--- src/rtl/leitor_campos_bcd.sv ---
// leitor_campos_bcd: multi-field decimal keypad entry. Collects N_CAMPOS fields
// of up to N_DIGITOS BCD digits, converts each to binary with a one-digit-per-
// cycle Horner pass, then waits for the external classifier and shows its result.
module leitor_campos_bcd #(
    parameter int N_CAMPOS   = 7,
    parameter int N_DIGITOS  = 4,
    parameter int LARG_VALOR = 14,
    parameter int LARG_CAMPO = 3
) (
    input  logic                           clock,
    input  logic                           reset,
    input  logic [9:0]                     IO,
    input  logic                           clear,
    input  logic                           prox,
    input  logic                           apagar,
    input  logic                           resultado_valido,
    input  logic [3:0]                     resultado_in,
    output logic [LARG_CAMPO-1:0]          campo,
    output logic [4*N_DIGITOS-1:0]         digitos,
    output logic [N_CAMPOS*LARG_VALOR-1:0] valores,
    output logic                           ocupado,
    output logic                           pronto,
    output logic [3:0]                     resultado,
    output logic                           erro
);

    localparam int LARG_POS = $clog2(N_DIGITOS + 1);
    localparam int LARG_DIG = 4 * N_DIGITOS;

    typedef enum logic [1:0] {ENTRADA, CONVERTE, AGUARDA, RESULTADO} estado_t;

    estado_t                     estado_q, estado_d;
    logic [LARG_CAMPO-1:0]       campo_q, campo_d;
    logic [LARG_DIG-1:0]         digitos_q, digitos_d;
    logic [N_CAMPOS*LARG_VALOR-1:0] valores_q, valores_d;
    logic [LARG_POS-1:0]         pos_q, pos_d;
    logic [LARG_POS-1:0]         cnt_q, cnt_d;
    logic [LARG_VALOR-1:0]       acc_q, acc_d;
    logic [3:0]                  resultado_q, resultado_d;
    logic                        erro_q, erro_d;
    logic [9:0]                  io_q, io_d;
    logic                        clear_q, clear_d;
    logic                        prox_q, prox_d;
    logic                        apagar_q, apagar_d;

    logic [9:0]                  sobe_io;
    logic                        sobe_clear, sobe_prox, sobe_apagar;
    logic                        limpa;
    logic [3:0]                  digito_tecla;
    logic [3:0]                  digito_conv;
    logic [LARG_VALOR-1:0]       acc_prox;

    assign sobe_io     = IO & ~io_q;
    assign sobe_clear  = clear & ~clear_q;
    assign sobe_prox   = prox & ~prox_q;
    assign sobe_apagar = apagar & ~apagar_q;

    // Full clear: clear edge anywhere, or prox edge while the result is shown.
    assign limpa = sobe_clear | ((estado_q == RESULTADO) & sobe_prox);

    // Decode the pressed key and pick the nibble for the current Horner step.
    always_comb begin
        // NOTE: every combinational output gets a default first so no path
        // leaves it unassigned, which would otherwise infer a latch.
        digito_tecla = '0;
        digito_conv  = '0;
        for (int i = 0; i < 10; i++) begin
            if (sobe_io[i]) digito_tecla = 4'(i);
        end
        // Most significant nibble is consumed first (cnt_q == 0).
        for (int i = 0; i < N_DIGITOS; i++) begin
            if (cnt_q == LARG_POS'(N_DIGITOS - 1 - i)) digito_conv = digitos_q[4*i +: 4];
        end
        acc_prox = acc_q * LARG_VALOR'(10) + LARG_VALOR'(digito_conv);
    end

    // Next-state and datapath update, priority clear > prox > apagar > key.
    always_comb begin
        estado_d    = estado_q;
        campo_d     = campo_q;
        digitos_d   = digitos_q;
        valores_d   = valores_q;
        pos_d       = pos_q;
        cnt_d       = cnt_q;
        acc_d       = acc_q;
        resultado_d = resultado_q;
        erro_d      = erro_q;
        io_d        = IO;
        clear_d     = clear;
        prox_d      = prox;
        apagar_d    = apagar;

        if (limpa) begin
            // Same as reset, including the edge registers; a conversion in
            // flight is dropped without writing its field.
            estado_d    = ENTRADA;
            campo_d     = '0;
            digitos_d   = '0;
            valores_d   = '0;
            pos_d       = '0;
            cnt_d       = '0;
            acc_d       = '0;
            resultado_d = '0;
            erro_d      = 1'b0;
            io_d        = '0;
            clear_d     = 1'b0;
            prox_d      = 1'b0;
            apagar_d    = 1'b0;
        end else begin
            unique case (estado_q)
                ENTRADA: begin
                    if (sobe_prox) begin
                        estado_d = CONVERTE;
                        acc_d    = '0;
                        cnt_d    = '0;
                    end else if (sobe_apagar) begin
                        if (pos_q != '0) begin
                            digitos_d = digitos_q >> 4;
                            pos_d     = pos_q - LARG_POS'(1);
                        end
                    end else if (sobe_io != '0) begin
                        if (($countones(sobe_io) == 1) && (pos_q < LARG_POS'(N_DIGITOS))) begin
                            digitos_d = (digitos_q << 4) | LARG_DIG'(digito_tecla);
                            pos_d     = pos_q + LARG_POS'(1);
                        end else begin
                            erro_d = 1'b1;
                        end
                    end
                end
                CONVERTE: begin
                    acc_d = acc_prox;
                    cnt_d = cnt_q + LARG_POS'(1);
                    if (cnt_q == LARG_POS'(N_DIGITOS - 1)) begin
                        for (int i = 0; i < N_CAMPOS; i++) begin
                            if (campo_q == LARG_CAMPO'(i)) valores_d[i*LARG_VALOR +: LARG_VALOR] = acc_prox;
                        end
                        digitos_d = '0;
                        pos_d     = '0;
                        cnt_d     = '0;
                        if (campo_q < LARG_CAMPO'(N_CAMPOS - 1)) begin
                            campo_d  = campo_q + LARG_CAMPO'(1);
                            estado_d = ENTRADA;
                        end else begin
                            campo_d  = LARG_CAMPO'(N_CAMPOS);
                            estado_d = AGUARDA;
                        end
                    end
                end
                AGUARDA: begin
                    if (resultado_valido) begin
                        resultado_d = resultado_in;
                        estado_d    = RESULTADO;
                    end
                end
                RESULTADO: begin
                    // Only a full clear leaves this state.
                end
                default: estado_d = ENTRADA;
            endcase
        end
    end

    // State and data registers with synchronous active-high reset.
    always_ff @(posedge clock) begin
        // NOTE: sequential state uses non-blocking assignments so every
        // register samples pre-edge values regardless of statement order.
        if (reset) begin
            estado_q    <= ENTRADA;
            campo_q     <= '0;
            digitos_q   <= '0;
            // NOTE: the committed-value bank is plain flops and is visible on
            // the outputs, so it is reset along with everything else.
            valores_q   <= '0;
            pos_q       <= '0;
            cnt_q       <= '0;
            acc_q       <= '0;
            resultado_q <= '0;
            erro_q      <= 1'b0;
            io_q        <= '0;
            clear_q     <= 1'b0;
            prox_q      <= 1'b0;
            apagar_q    <= 1'b0;
        end else begin
            estado_q    <= estado_d;
            campo_q     <= campo_d;
            digitos_q   <= digitos_d;
            valores_q   <= valores_d;
            pos_q       <= pos_d;
            cnt_q       <= cnt_d;
            acc_q       <= acc_d;
            resultado_q <= resultado_d;
            erro_q      <= erro_d;
            io_q        <= io_d;
            clear_q     <= clear_d;
            prox_q      <= prox_d;
            apagar_q    <= apagar_d;
        end
    end

    assign campo     = campo_q;
    assign digitos   = (estado_q == RESULTADO) ? LARG_DIG'(resultado_q) : digitos_q;
    assign valores   = valores_q;
    assign ocupado   = (estado_q == CONVERTE);
    assign pronto    = (estado_q == AGUARDA);
    assign resultado = resultado_q;
    assign erro      = erro_q;

endmodule

--- config.mk ---
export PLATFORM = asap7
export DESIGN_NAME = leitor_campos_bcd
export DESIGN_NICKNAME = d
export VERILOG_FILES = /design/src/rtl/leitor_campos_bcd.sv
export SDC_FILE = /design/constraint.sdc
export NUM_CORES = 1
export LEC_CHECK = 0
export ABC_AREA = 1
export BUFFER_PORTS_ARGS = -buffer_cell BUFx4_ASAP7_75t_R
export CORE_MARGIN = 1
export CORE_UTILIZATION = 40
export CORNER = TC
export CTS_BUF_LIST = BUFx4_ASAP7_75t_R BUFx8_ASAP7_75t_R BUFx16f_ASAP7_75t_R
export CTS_CLUSTER_DIAMETER = 20
export DETAILED_ROUTE_END_ITERATION = 8
export GPL_ROUTABILITY_DRIVEN = 0
export MAX_ROUTING_LAYER = M5
export SLEW_MARGIN = 20
export SYNTH_ARGS = -nofsm -noshare
export SYNTH_HDL_FRONTEND = slang
export SYNTH_SLANG_ARGS = --single-unit
--- constraint.sdc ---
# times in ps, capacitances in fF
create_clock -name clock -period 650 [get_ports clock]
set_input_delay 32.5 -clock clock [delete_from_list [all_inputs] [get_ports clock]]
set_output_delay 32.5 -clock clock [all_outputs]
set_load 10 [all_outputs]
Word level (Yosys, flattened, before mapping)
Cells that the tools add are included.
{"block": "word_totals", "in_bits": 20, "word_cells": 131, "regBits": 157}
{"block": "classes", "n_reduce_logical": 22, "n_lt_le_gt_ge": 2, "n_addsub": 14, "bitwise": 14, "muxes": 39, "eq_ne": 20, "mul": 1}
{"operator": "16-bit two-way mux", "n": 7}
{"operator": "4-bit two-way mux", "n": 10}
{"operator": "16-bit case mux with 2 select lines", "n": 1}
{"operator": "14-bit case mux with 2 select lines", "n": 1}
{"operator": "3-bit two-way mux", "n": 9}
{"operator": "3-bit AND reduction", "n": 7}
{"operator": "16-bit by 4-bit bitwise OR with 16-bit output", "n": 1}
{"operator": "14-bit by 4-bit adder with 14-bit output", "n": 1}
{"operator": "14-bit by 3-bit multiplier with 13-bit output, second input constant", "n": 1}
{"operator": "14-bit two-way mux", "n": 1}
{"operator": "3-bit by 2-bit equality test with 1-bit output, second input constant", "n": 4}
{"operator": "2-bit two-way mux", "n": 6}
{"operator": "3-bit case mux with 2 select lines", "n": 2}
{"operator": "1-bit by 1-bit adder with 2-bit output", "n": 5}
{"operator": "10-bit bitwise AND", "n": 1}
{"operator": "10-bit inverter", "n": 1}
{"operator": "10-bit nonzero test", "n": 1}
{"operator": "3-bit by 1-bit adder with 3-bit output, second input constant", "n": 3}
{"operator": "3-bit equality test, second input constant", "n": 3}
{"operator": "3-bit inequality test, second input constant", "n": 3}
{"operator": "2-bit by 2-bit adder with 3-bit output", "n": 2}
{"operator": "3-bit by 1-bit equality test with 1-bit output, second input constant", "n": 2}
{"operator": "3-bit logical NOT", "n": 2}
{"operator": "3-bit less-than comparator, second input constant", "n": 2}
{"operator": "other kinds (22)", "n": 36}

Longest topological paths before layout
Gate-level depths: netlist of the first run.
{"block": "depth", "ltp_word": 17, "ltp_mapped": 15}

Least setup slack after synthesis of the first run
Ideal clock, no wire load.
{"block": "synth_timing", "path_kind": "reg-to-reg", "startpoint": "register estado_q[1]", "endpoint": "register valores_q[16] (netlist: valores[16])", "t_arrival_ps": 374.0, "n_path_buf": 1, "stages_incl_launch_ff": 11, "slack_ps": 255.6, "period_less_slack_ps": 394.4, "path_cell_list": "DFFHQNx1 -> INVx1 -> NOR2x2 -> INVx1 -> NOR2x1 -> AND2x2 -> NAND2x1 -> NOR2x1 -> INVx1 -> BUFx3 -> OA21x2"}
{"block": "synth_via", "elab_cells_between_ends": 6, "classes_between": "eq/ne: 2; bitwise: 2; reduce/logical: 2"}
{"element": "from (decl)", "line": "32", "text": "estado_t estado_q, estado_d;"}
{"element": "from (signal assigned)", "line": "184", "text": "estado_q <= estado_d;"}
{"element": "2-bit by 1-bit equality test with 1-bit output"}
{"element": "via ocupado", "line": "21", "text": "output logic ocupado,"}
{"element": "3-bit AND reduction (no line)"}
{"element": "to (signal assigned)", "line": "187", "text": "valores_q <= valores_d;"}
{"element": "to (decl)", "line": "35", "text": "logic [N_CAMPOS*LARG_VALOR-1:0] valores_q, valores_d;"}
The timed path passes the listed nets, and every way through them passes these cells.
A chain may end at the register's enable or synchronous reset.

Worst setup path in the final report of the first run
{"block": "layout_timing", "startpoint": "register estado_q[0]", "endpoint": "register valores_q[79] (netlist: valores[79])"}
{"block": "layout_via", "elab_chain_len": 4, "elab_cells_between_ends": 6, "classes_between": "eq/ne: 2; bitwise: 2; reduce/logical: 2"}
{"element": "2-bit equality test", "line": "59", "text": "assign limpa = sobe_clear | ((estado_q == RESULTADO) & sobe_prox);"}
{"element": "1-bit bitwise AND", "line": "59"}
{"element": "1-bit bitwise OR", "line": "59"}
{"element": "2-bit OR reduction (no line)"}
Several ways; a longest one is shown, not always the timed one.

==> flow_metrics.tcl, run 1 <==
set metrics [dict create \
    outcome "complete, no violations" \
    swShare 0.268 \
    crit_path_max_incr_delay_ps 78 \
    dr.pass1.iters 3 \
    die_h_um 19.4 \
    worst_slack_ps 188 \
    postRouteAntennaNets 0 \
    layout_commonest_cell "INVx1" \
    n_antenna_cell 0 \
    fin_cells 1305 \
    internal_power_uw 522 \
    cts_root_buf "BUFx4" \
    finalHoldViolations 0 \
    slew_headroom 0.404 \
    max_clock_freq_mhz 2170 \
    arrival_ps 550 \
    crit_slowest_cell "DFFHQNx1" \
    layout_common_cells "INVx1 (179), DFFHQNx1 (156), OA21x2 (153)" \
    drive_above_1_share 0.421 \
    crit_fanout 15 \
    layout.nets 1187 \
    rows 64 \
    syn_area_um2 121 \
    p_leak_nw 162 \
    dpl_cell_area_um2 136 \
    setup_viol 0 \
    fin_area_um2 150 \
    yosysTopAreaCellShare 0.375 \
    ys_ff_latch 156 \
    post_cts.repair.setup_buffers 0 \
    syn_nets 1012 \
    crit_required_ps 738 \
    core-area_um2 300 \
    hpwl_um 1840 \
    clk_latency_ps 109 \
    wl_per_cell_um 2.01 \
    combPwrFrac 0.074 \
    pre_cts_slack_ps 201 \
    pwr-share-clk 0.520 \
    cp-start-kind "flop" \
    cts.sinks 156 \
    grt_pass1_vias 7772 \
    fin_worst_skew_ps 9.31 \
    io_pins 144 \
    p_per_area_nw_per_um2 4760 \
    hp-class "primary input to flop" \
    p_seq_frac 0.406 \
    routed_via_density 6.42 \
    worst_slew_pin_slew_ps 191 \
    postSynthAreaPerCell_um2 0.122 \
    yosysSeqAreaShare 0.375 \
    ys_top_cells_by_area "DFFHQNx1 (38%), OA21x2 (13%), INVx1 (6.5%)" \
    crit_path_end_kind "flop" \
    numCtsBuffers 17 \
    grt_setup_unrepaired "false" \
    topRoutingLayerUsed "M5" \
    fin_setup_tns_ps 0 \
    yosys.area.top_type "DFFHQNx1" \
    m3_length_um 1250 \
    grt_max_degree 61 \
    grt_use_total 0.111 \
    synth_warnings 1 \
    wl_m4_um 149 \
    crit_type "flop to flop" \
    power.switching_uw 191 \
    area_delta_synth_final_pct 23.6 \
    timing.final.crit_share 0.710 \
    port_buffers 143 \
    dp.cells 1215 \
    grt_pass1_wl_um 4090 \
    ir_drop_mv 2.60 \
    vias 8383 \
    cp_cell_sequence "NOR2x2 > INVx1 > NOR2x1 > AND2x2 > NAND2x1 > NOR2x1 > INVx1 > AO21x1 > AOI21x1" \
    cts_tree "built" \
    crit_buf_inv 2 \
    drc 0 \
    drt_iter0_drc 161 \
    initial_core_util 0.404 \
    die_x_um 19.4 \
    routed_wl_um 2620 \
    gr-total-overflow 0 \
    fin_crit_ps 462 \
    cts_resized 0 \
    htreeDepth 4 \
    crit_family "simple AND/OR/NAND/NOR gates" \
    synth_cells 989 \
    fp.dieArea_um2 376 \
    slew_viol_final 0 \
    rrSetupSlack_ps 188 \
    wl_m2_um 1170 \
    clock_path_buffers 2 \
    clk_pin_slew_ps 17 \
    yosysUniqueCellTypes 36 \
    maxCapViolCount 0 \
]
-- timing repair --
item                       CTS  global route
setup endpoints to repair    0             0
hold buffers                51             5
hold endpoints to repair    17             5
-- cell type report --
| cell class | instances | area, um^2 |
|---|---|---|
| multi-input cells | 594 | 62.8 |
| flip-flops and latches | 156 | 45.5 |
| well taps | 128 | 3.73 |
| clock buffers | 19 | 5.88 |
| repair buffers | 207 | 19.6 |
| clock inverters | 13 | 3.95 |
| fillers | 1562 | 150 |
| inverters | 188 | 8.37 |
-- power by group through the flow --
| stage | Sequential (mW) | Clock [mW] | Combinational (mW) |
|---|---|---|---|
| 2_1_floorplan | 0.298 | 0 | 0.0411 |
| 5_1_grt | 0.289 | 0.382 | 0.0559 |
| 3_5_place_dp | 0.299 | 0 | 0.0473 |
| 4_1_cts | 0.290 | 0.373 | 0.0521 |
| 3_3_place_gp | 0.299 | 0 | 0.0473 |
| 6_report | 0.289 | 0.371 | 0.0531 |
-- cells by family after synthesis --
| group | count (synthesis) | share of synthesized area |
|---|---|---|
| buf+inv | 239 | 0.106 |
| compound gates | 310 | 0.269 |
| simple gates | 243 | 0.194 |
| xor+xnor | 38 | 0.0508 |
| fa+ha+maj | 3 | 0.00505 |
| flops | 156 | 0.375 |
-- routing by layer --
layer,vias to the layer above,global-route usage
M7,-,-
M6,0,-
M5,0,0.0157
M4,61,0.0222
M3,319,0.169
M2,4547,0.206
M1,3456,-
-- final timing paths --
kind                                   from  cells past startpoint     endpoint
worst min-delay path                  IO[1]                      5      io_q[1]
worst max-delay path            estado_q[0]                      9  valores[79]
worst min register to register         erro                      1         erro
worst max register to register  estado_q[0]                      9  valores[79]
-- state kept, by name, indices dropped and copies added, names as in the netlist, 2 cells and up --
signal / cells
acc_q: 13
campo: 3
cnt_q: 3
pos_q: 3
io_q: 10
resultado: 4
digitos_q: 16
estado_q: 2
valores: 98
-- synthesized netlist by cell type (all sizes together) --
cell type / count
OA211: 5
FA: 3
NAND3: 7
AO21: 59
AOI21: 62
OA21: 153
AOI221: 1
AO221: 2
NOR3: 11
OAI21: 15
OR4: 1
OR2: 2
XOR2: 31
NOR2: 91
AO32: 8
AOI22: 3
AND2: 41
AND4: 5
OR3: 4
BUF: 51
AOI211: 2
AND3: 4
INV: 188
DFFHQN: 156
NAND2: 77
XNOR2: 7
-- worst min-delay path, delay by kind of cell --
family | cells | cell delay, ps
buf+inv | 4 | 75
simple gates | 1 | 18
-- metrics by stage --
| step | hold WS (ps) | util | power (mW) |
|---|---|---|---|
| 4_1_cts | 0.215 | 0.498 | 0.714 |
| 5_1_grt | 0.227 | 0.500 | 0.727 |
| 6_report | 4.34 | 0.500 | 0.713 |
| 2_1_floorplan | 39.5 | - | 0.339 |
| 3_5_place_dp | 54.5 | 0.453 | 0.347 |
| 3_3_place_gp | 55.3 | 0.453 | 0.346 |
Note: power is estimated with default switching activity, not from simulation.
==> run 2, diff against run 1 <==
--- a/config.mk
+++ b/config.mk
@@ -5,7 +5,7 @@
 export SDC_FILE = /design/constraint.sdc
 export NUM_CORES = 1
 export LEC_CHECK = 0
-export ABC_AREA = 1
+export ABC_AREA = 0
 export BUFFER_PORTS_ARGS = -buffer_cell BUFx4_ASAP7_75t_R
 export CORE_MARGIN = 1
 export CORE_UTILIZATION = 40
==> constraint.sdc (replaced) <==
# times in ps, capacitances in fF
create_clock -name clock -period 376 [get_ports clock]
set_input_delay 18.8 -clock clock [delete_from_list [all_inputs] [get_ports clock]]
set_output_delay 18.8 -clock clock [all_outputs]
set_load 10 [all_outputs]
==> run 2 against run 1 <==
Against the previous run:
- the flow now finishes with violations (negative setup slack)
- total power up 71%
- highest routed layer unchanged
- setup slack worse by 230 ps
- global-route usage up 0.88 points
- die area about the same
- sequential cell count unchanged
- final cell count up 5.1%
- utilization up 2.7 points
- worst hold slack worse by 2.5 ps
- final area up 5.4%
==> flow_metrics.tcl, run 2 <==
set metrics [dict create \
    synth_flop_cell "DFFHQNx1" \
    cp-start-kind "flop" \
    fin_setup_tns_ps -1024 \
    crit_path_max_incr_delay_ps 64 \
    outcome "complete, but fails checks" \
    io_pins 144 \
    crit_fanout 7 \
    totalPowerFinal_mw 1.22 \
    layout.nets 1254 \
    clock_path_buffers 2 \
    synth_commonest_cells "DFFHQNx1 (156), INVx1 (138), OA211x2 (112)" \
    arrival_ps 519 \
    grt_max_degree 59 \
    core-area_um2 300 \
    grt_pass1_wl_um 4500 \
    cts_root_buf "BUFx4" \
    violations "negative setup slack" \
    postSynthAreaPerCell_um2 0.124 \
    crit_slowest_cell "DFFHQNx1" \
    crit_type "flop to flop" \
    initial_core_util 0.405 \
    internal_power_uw 881 \
    drive_above_1_share 0.478 \
    timing.final.crit_share 1.12 \
    fin_cells 1372 \
    synth_warnings 1 \
    grt_pass1_vias 8635 \
    p_seq_frac 0.409 \
    postRouteAntennaNets 0 \
    combPwrFrac 0.077 \
    grt_setup_unrepaired "true" \
    maxCapViolCount 0 \
    hpwl_um 2030 \
    cp_cell_sequence "NOR2x2 > FAx1 > OA21x2 > OR3x1 > OA211x2 > AND3x2 > XNOR2x2 > AND4x2 > AND4x1 > XNOR2x2 > OA211x2" \
    gr-total-overflow 0 \
    synth.most_common_cell "DFFHQNx1" \
    synthArstFlopShare 0 \
    routed_via_density 6.88 \
    area_delta_synth_final_pct 30.2 \
    yosysUniqueCellTypes 41 \
    crit_required_ps 473 \
    layout_commonest_cell "DFFHQNx1" \
    clk_pin_slew_ps 17 \
    ys_ff_latch 156 \
    die_x_um 19.4 \
    fin_crit_ps 421 \
    power.switching_uw 337 \
    cts_tree "built" \
    dpl_cell_area_um2 143 \
    rows 64 \
    yosysTopAreaCellShare 0.375 \
    routed_wl_um 2880 \
    p_per_area_nw_per_um2 7720 \
    ir_drop_mv 3.91 \
    final_core_util 0.527 \
    fin_worst_skew_ps 8.25 \
    htreeDepth 4 \
    largest_register_ffs 98 \
    crit_path_end_kind "flop" \
    topRoutingLayerUsed "M5" \
    yosysSeqAreaShare 0.375 \
    wl_m2_um 1220 \
    m3_length_um 1420 \
    fp.dieArea_um2 377 \
    wl_per_cell_um 2.10 \
    n_antenna_cell 0 \
    clk_latency_ps 108 \
    grt_use_total 0.120 \
    swShare 0.276 \
    fin_area_um2 158 \
    slew_headroom 0.622 \
    setup_viol 43 \
    layout_common_cells "DFFHQNx1 (156), BUFx4 (144), INVx1 (137)" \
    finalHoldViolations 0 \
    p_leak_nw 184 \
    pre_cts_slack_ps -45.5 \
    numCtsBuffers 17 \
    drt_iter0_drc 278 \
    syn_nets 998 \
    synth_cells 975 \
    die_h_um 19.4 \
    slew_viol_final 0 \
    hp-class "primary input to flop" \
    syn_area_um2 121 \
    pwr-share-clk 0.514 \
    yosys.area.top_type "DFFHQNx1" \
    worst_slew_pin_slew_ps 121 \
    hold_slack_ps 1.82 \
    dp.cells 1265 \
    wl_m4_um 176 \
    worst_slack_ps -45.2 \
    max_clock_freq_mhz 2370 \
    cts.sinks 156 \
    dr.pass1.iters 4 \
    port_buffers 143 \
    vias 9443 \
    ys_top_cells_by_area "DFFHQNx1 (38%), OA211x2 (11%), NAND2x1 (7.3%)" \
    drc 0 \
]
## run 2: changes by cell type after synthesis, sizes merged, moves of 37 or more
cell	previous run	this run
OA21	153	19
OA211	5	112
NOR2	91	31
INV	188	140
OR3	4	50
AOI21	62	25
## run 2: worst max-delay path, delay by kind of cell, from the launching register on
family / cells / cell delay [ps]
and+or+nand+nor: 5 / 151
AOI/OAI and AO/OA: 3 / 95
adders and majority gates: 1 / 31
DFF: 1 / 64
xor gates and xnor gates: 2 / 70
## run 2: logic make-up (layout without fill, tap and decap cells)
kind of cell               after synthesis  count (layout)  synth area share
xor gates and xnor gates                40              40            0.0531
buffers and inverters                  215             484            0.0990
DFF                                    156             156             0.375
adders and majority gates               10              10            0.0126
and+or+nand+nor                        292             292             0.217
AOI/OAI and AO/OA                      262             262             0.243
## run 2: final cells by class
cell class | count | area (um^2)
Clock inverter | 15 | 3.94
Sequential cell | 156 | 45.5
Tap cell | 128 | 3.73
Timing Repair Buffer | 312 | 29.5
Clock buffer | 17 | 5.23
Multi-Input combinational cell | 604 | 63.8
Fill cell | 1557 | 142
Inverter | 140 | 6.17
## run 2: final timing paths
kind,from,endpoint,slack [ps],cells past startpoint
min reg2reg,erro,erro,68,2
max reg2reg,acc_q[2],valores[27],-45,11
min,reset,digitos_q[4],2,5
max,acc_q[2],valores[27],-45,11
## run 2: what timing repair did
item / 4_1_cts / 5_1_grt
pin swaps: 11 / 11
hold endpoints to repair: 42 / 1
hold buffers: 66 / 1
endpoints found under the setup margin: 35 / 48
resized for setup: 5 / 7
gates cloned: 0 / 0
setup buffers: 3 / 5
## run 2: metal layers
| layer | track usage | vias up |
|---|---|---|
| M1 | - | 3802 |
| M2 | 0.221 | 5154 |
| M3 | 0.185 | 408 |
| M4 | 0.0189 | 79 |
| M5 | 0.0212 | 0 |
| M6 | - | 0 |
| M7 | - | - |
## run 2: power by group through the flow
| stage | clock network [mW] | registers (mW) | logic, mW |
|---|---|---|---|
| after floorplan | 0 | 0.515 | 0.0653 |
| after detailed placement | 0 | 0.516 | 0.0825 |
| after global placement | 0 | 0.516 | 0.0824 |
| after CTS | 0.629 | 0.499 | 0.0940 |
| final | 0.626 | 0.498 | 0.0940 |
| after global routing | 0.648 | 0.497 | 0.0986 |
==> run 3, diff against run 2 <==
--- a/config.mk
+++ b/config.mk
@@ -6,6 +6,7 @@
 export NUM_CORES = 1
 export LEC_CHECK = 0
 export ABC_AREA = 0
+export ABC_CLOCK_PERIOD_IN_PS = 376
 export BUFFER_PORTS_ARGS = -buffer_cell BUFx4_ASAP7_75t_R
 export CORE_MARGIN = 1
 export CORE_UTILIZATION = 40
@@ -15,6 +16,7 @@
 export DETAILED_ROUTE_END_ITERATION = 8
 export GPL_ROUTABILITY_DRIVEN = 0
 export MAX_ROUTING_LAYER = M5
+export RECOVER_POWER = 100
 export SLEW_MARGIN = 20
 export SYNTH_ARGS = -nofsm -noshare
 export SYNTH_HDL_FRONTEND = slang
==> run 3 against run 2 <==
Against the previous run:
- the run still ends with negative setup slack unresolved
- first-iteration DRC count grew 8.6%
- die area did not move
- combinational power shrank 1%
- non-clock buffer count did not move
- final cell count stayed put
- count of clock-buffer cells in the layout is the same
- sequential cell count unchanged
- setup slack got worse by 1.2 ps
- critical path depth unchanged
==> flow_metrics.tcl, run 3 (same netlist as run 2, synthesis figures left out) <==
set metrics [dict create \
    m3_length_um 1420 \
    worst-path-stages 11 \
    core-area_um2 300 \
    drt_iter0_drc 302 \
    io_pins 144 \
    worstReg2RegEnd "valores[27]" \
    grt_setup_unrepaired "true" \
    layout.nets 1254 \
    wl_per_cell_um 2.10 \
    grt_pass1_wl_um 4500 \
    cts.sinks 156 \
    setup_viol 71 \
    clock_path_buffers 2 \
    layout_commonest_cell "BUFx2" \
    violations "negative setup slack" \
    ir_drop_mv 3.93 \
    rows 64 \
    cp-start-kind "flop" \
    dr.pass1.iters 4 \
    wl_m2_um 1230 \
    postRouteAntennaNets 0 \
    slew_viol_final 0 \
    crit_family "simple AND/OR/NAND/NOR gates" \
    crit_path_start "acc_q[2]" \
    crit_required_ps 473 \
    slew_headroom 0.598 \
    crit_buf_inv 0 \
    p_leak_nw 172 \
    outcome "complete, but fails checks" \
    regToRegStartpoint "acc_q[2]" \
    cts_tree "built" \
    grt_max_degree 59 \
    timing.final.crit_share 1.12 \
    layout_common_cells "BUFx2 (183), DFFHQNx1 (156), INVx1 (137)" \
    drc 0 \
    grt_use_total 0.120 \
    hpwl_um 2030 \
    cts_root_buf "BUFx4" \
    totalPowerFinal_mw 1.22 \
    clk_pin_slew_ps 20 \
    wl_m4_um 167 \
    r2r_cells 11 \
    port_buffers 143 \
    fp.dieArea_um2 377 \
    vias 9427 \
    crit_path_max_incr_delay_ps 64 \
    drive_above_1_share 0.478 \
    grt_pass1_vias 8635 \
    n_antenna_cell 0 \
    max_clock_freq_mhz 2370 \
    worst_slack_ps -46.3 \
    crit_slowest_cell "DFFHQNx1" \
    initial_core_util 0.405 \
    area_delta_synth_final_pct 27.3 \
    crit_type "flop to flop" \
    die_h_um 19.4 \
    htreeDepth 4 \
    routed_wl_um 2880 \
    crit_end "valores[27]" \
    die_x_um 19.4 \
    hp-class "primary input to flop" \
    numCtsBuffers 17 \
    fin_crit_ps 422 \
    clk_latency_ps 109 \
    routed_via_density 6.87 \
    largest_register_ffs 98 \
    crit_fanout 7 \
    finalHoldViolations 0 \
    rrSetupSlack_ps -46 \
    nFillCells 1614 \
    fin_worst_skew_ps 8.12 \
    arrival_ps 520 \
    gr-total-overflow 0 \
    worst_slew_pin_slew_ps 129 \
    dp.cells 1265 \
    cp_cell_sequence "NOR2x2 > FAx1 > OA21x2 > OR3x1 > OA211x2 > AND3x2 > XNOR2x2 > AND4x2 > AND4x1 > XNOR2x2 > OA211x2" \
    p_per_area_nw_per_um2 7890 \
    crit_path_end_kind "flop" \
    maxCapViolCount 0 \
    fin_cells 1372 \
]
==> run 3: cell count changes in the layout (fill, tap and decap cells not counted) <==
| cell | before | now |
|---|---|---|
| BUFx2 | 67 | 183 |
| BUFx4 | 144 | 36 |
| BUFx3 | 84 | 80 |
| BUFx6f | 16 | 12 |
| BUFx10 | 1 | 0 |
| BUFx4f | 1 | 2 |
==> run 3: worst min-delay path, delay by kind of cell <==
family | cells | cell delay, ps
AOI/OAI and AO/OA | 1 | 34
buffers and inverters | 3 | 56
and+or+nand+nor | 1 | 16
==> run 3: where the power goes <==
group          switching, mW  total, mW  leakage [nW]  internal, mW
clock network          0.286      0.626          11.3         0.340
logic                 0.0483     0.0931           126        0.0446
registers            0.00231      0.498          34.2         0.496
total                  0.336       1.22           172         0.880
==> run 3: repair_timing <==
item	CTS	global route
setup buffers	3	5
gates cloned	0	0
resized for setup	5	7
pin swaps	11	11
endpoints found under the hold margin	42	1
hold buffers	66	1
setup endpoints to repair	35	48
==> run 3: how the worst min path moves through the flow <==
stage                      from            to  depth (start not counted)
3_3_place_gp               prox        prox_q                          2
5_1_grt         resultado_in[1]  resultado[1]                          5
6_report       resultado_valido  resultado[2]                          5
4_1_cts         resultado_in[2]  resultado[2]                          5
3_5_place_dp               prox        prox_q                          2
2_1_floorplan             clear       clear_q                          1
==> run 3: per-stage QoR <==
stage	setup slack [ps]	util	area, um^2	hold WS (ps)	setup TNS, ps
floorplan	-55.0	-	121	25.8	-1006
global placement	-39.2	0.476	143	51.1	-871
detailed placement	-45.5	0.476	143	51.2	-984
CTS	-44.4	0.524	157	0.896	-923
global route	-53.7	0.515	154	0.263	-1980
finish	-46.3	0.515	154	1.92	-1255
==> run 3: metal layers <==
layer	global-route usage	up-vias	part of all wire
M3	0.185	381	0.49
M2	0.221	5166	0.43
M5	0.0212	0	0.022
M4	0.0189	78	0.058
M7	-	-	0
M6	-	0	0
M1	-	3802	-
==> run 3: area by class of cell <==
class | instances | area, um^2 | area share
clock buffer | 17 | 5.23 | 0.0339
clock inverter | 15 | 3.94 | 0.0255
inverter | 140 | 6.17 | 0.0400
multi-input combinational | 604 | 63.8 | 0.414
sequential | 156 | 45.5 | 0.295
tap | 128 | 3.73 | 0.0242
timing repair buffer | 312 | 25.9 | 0.168
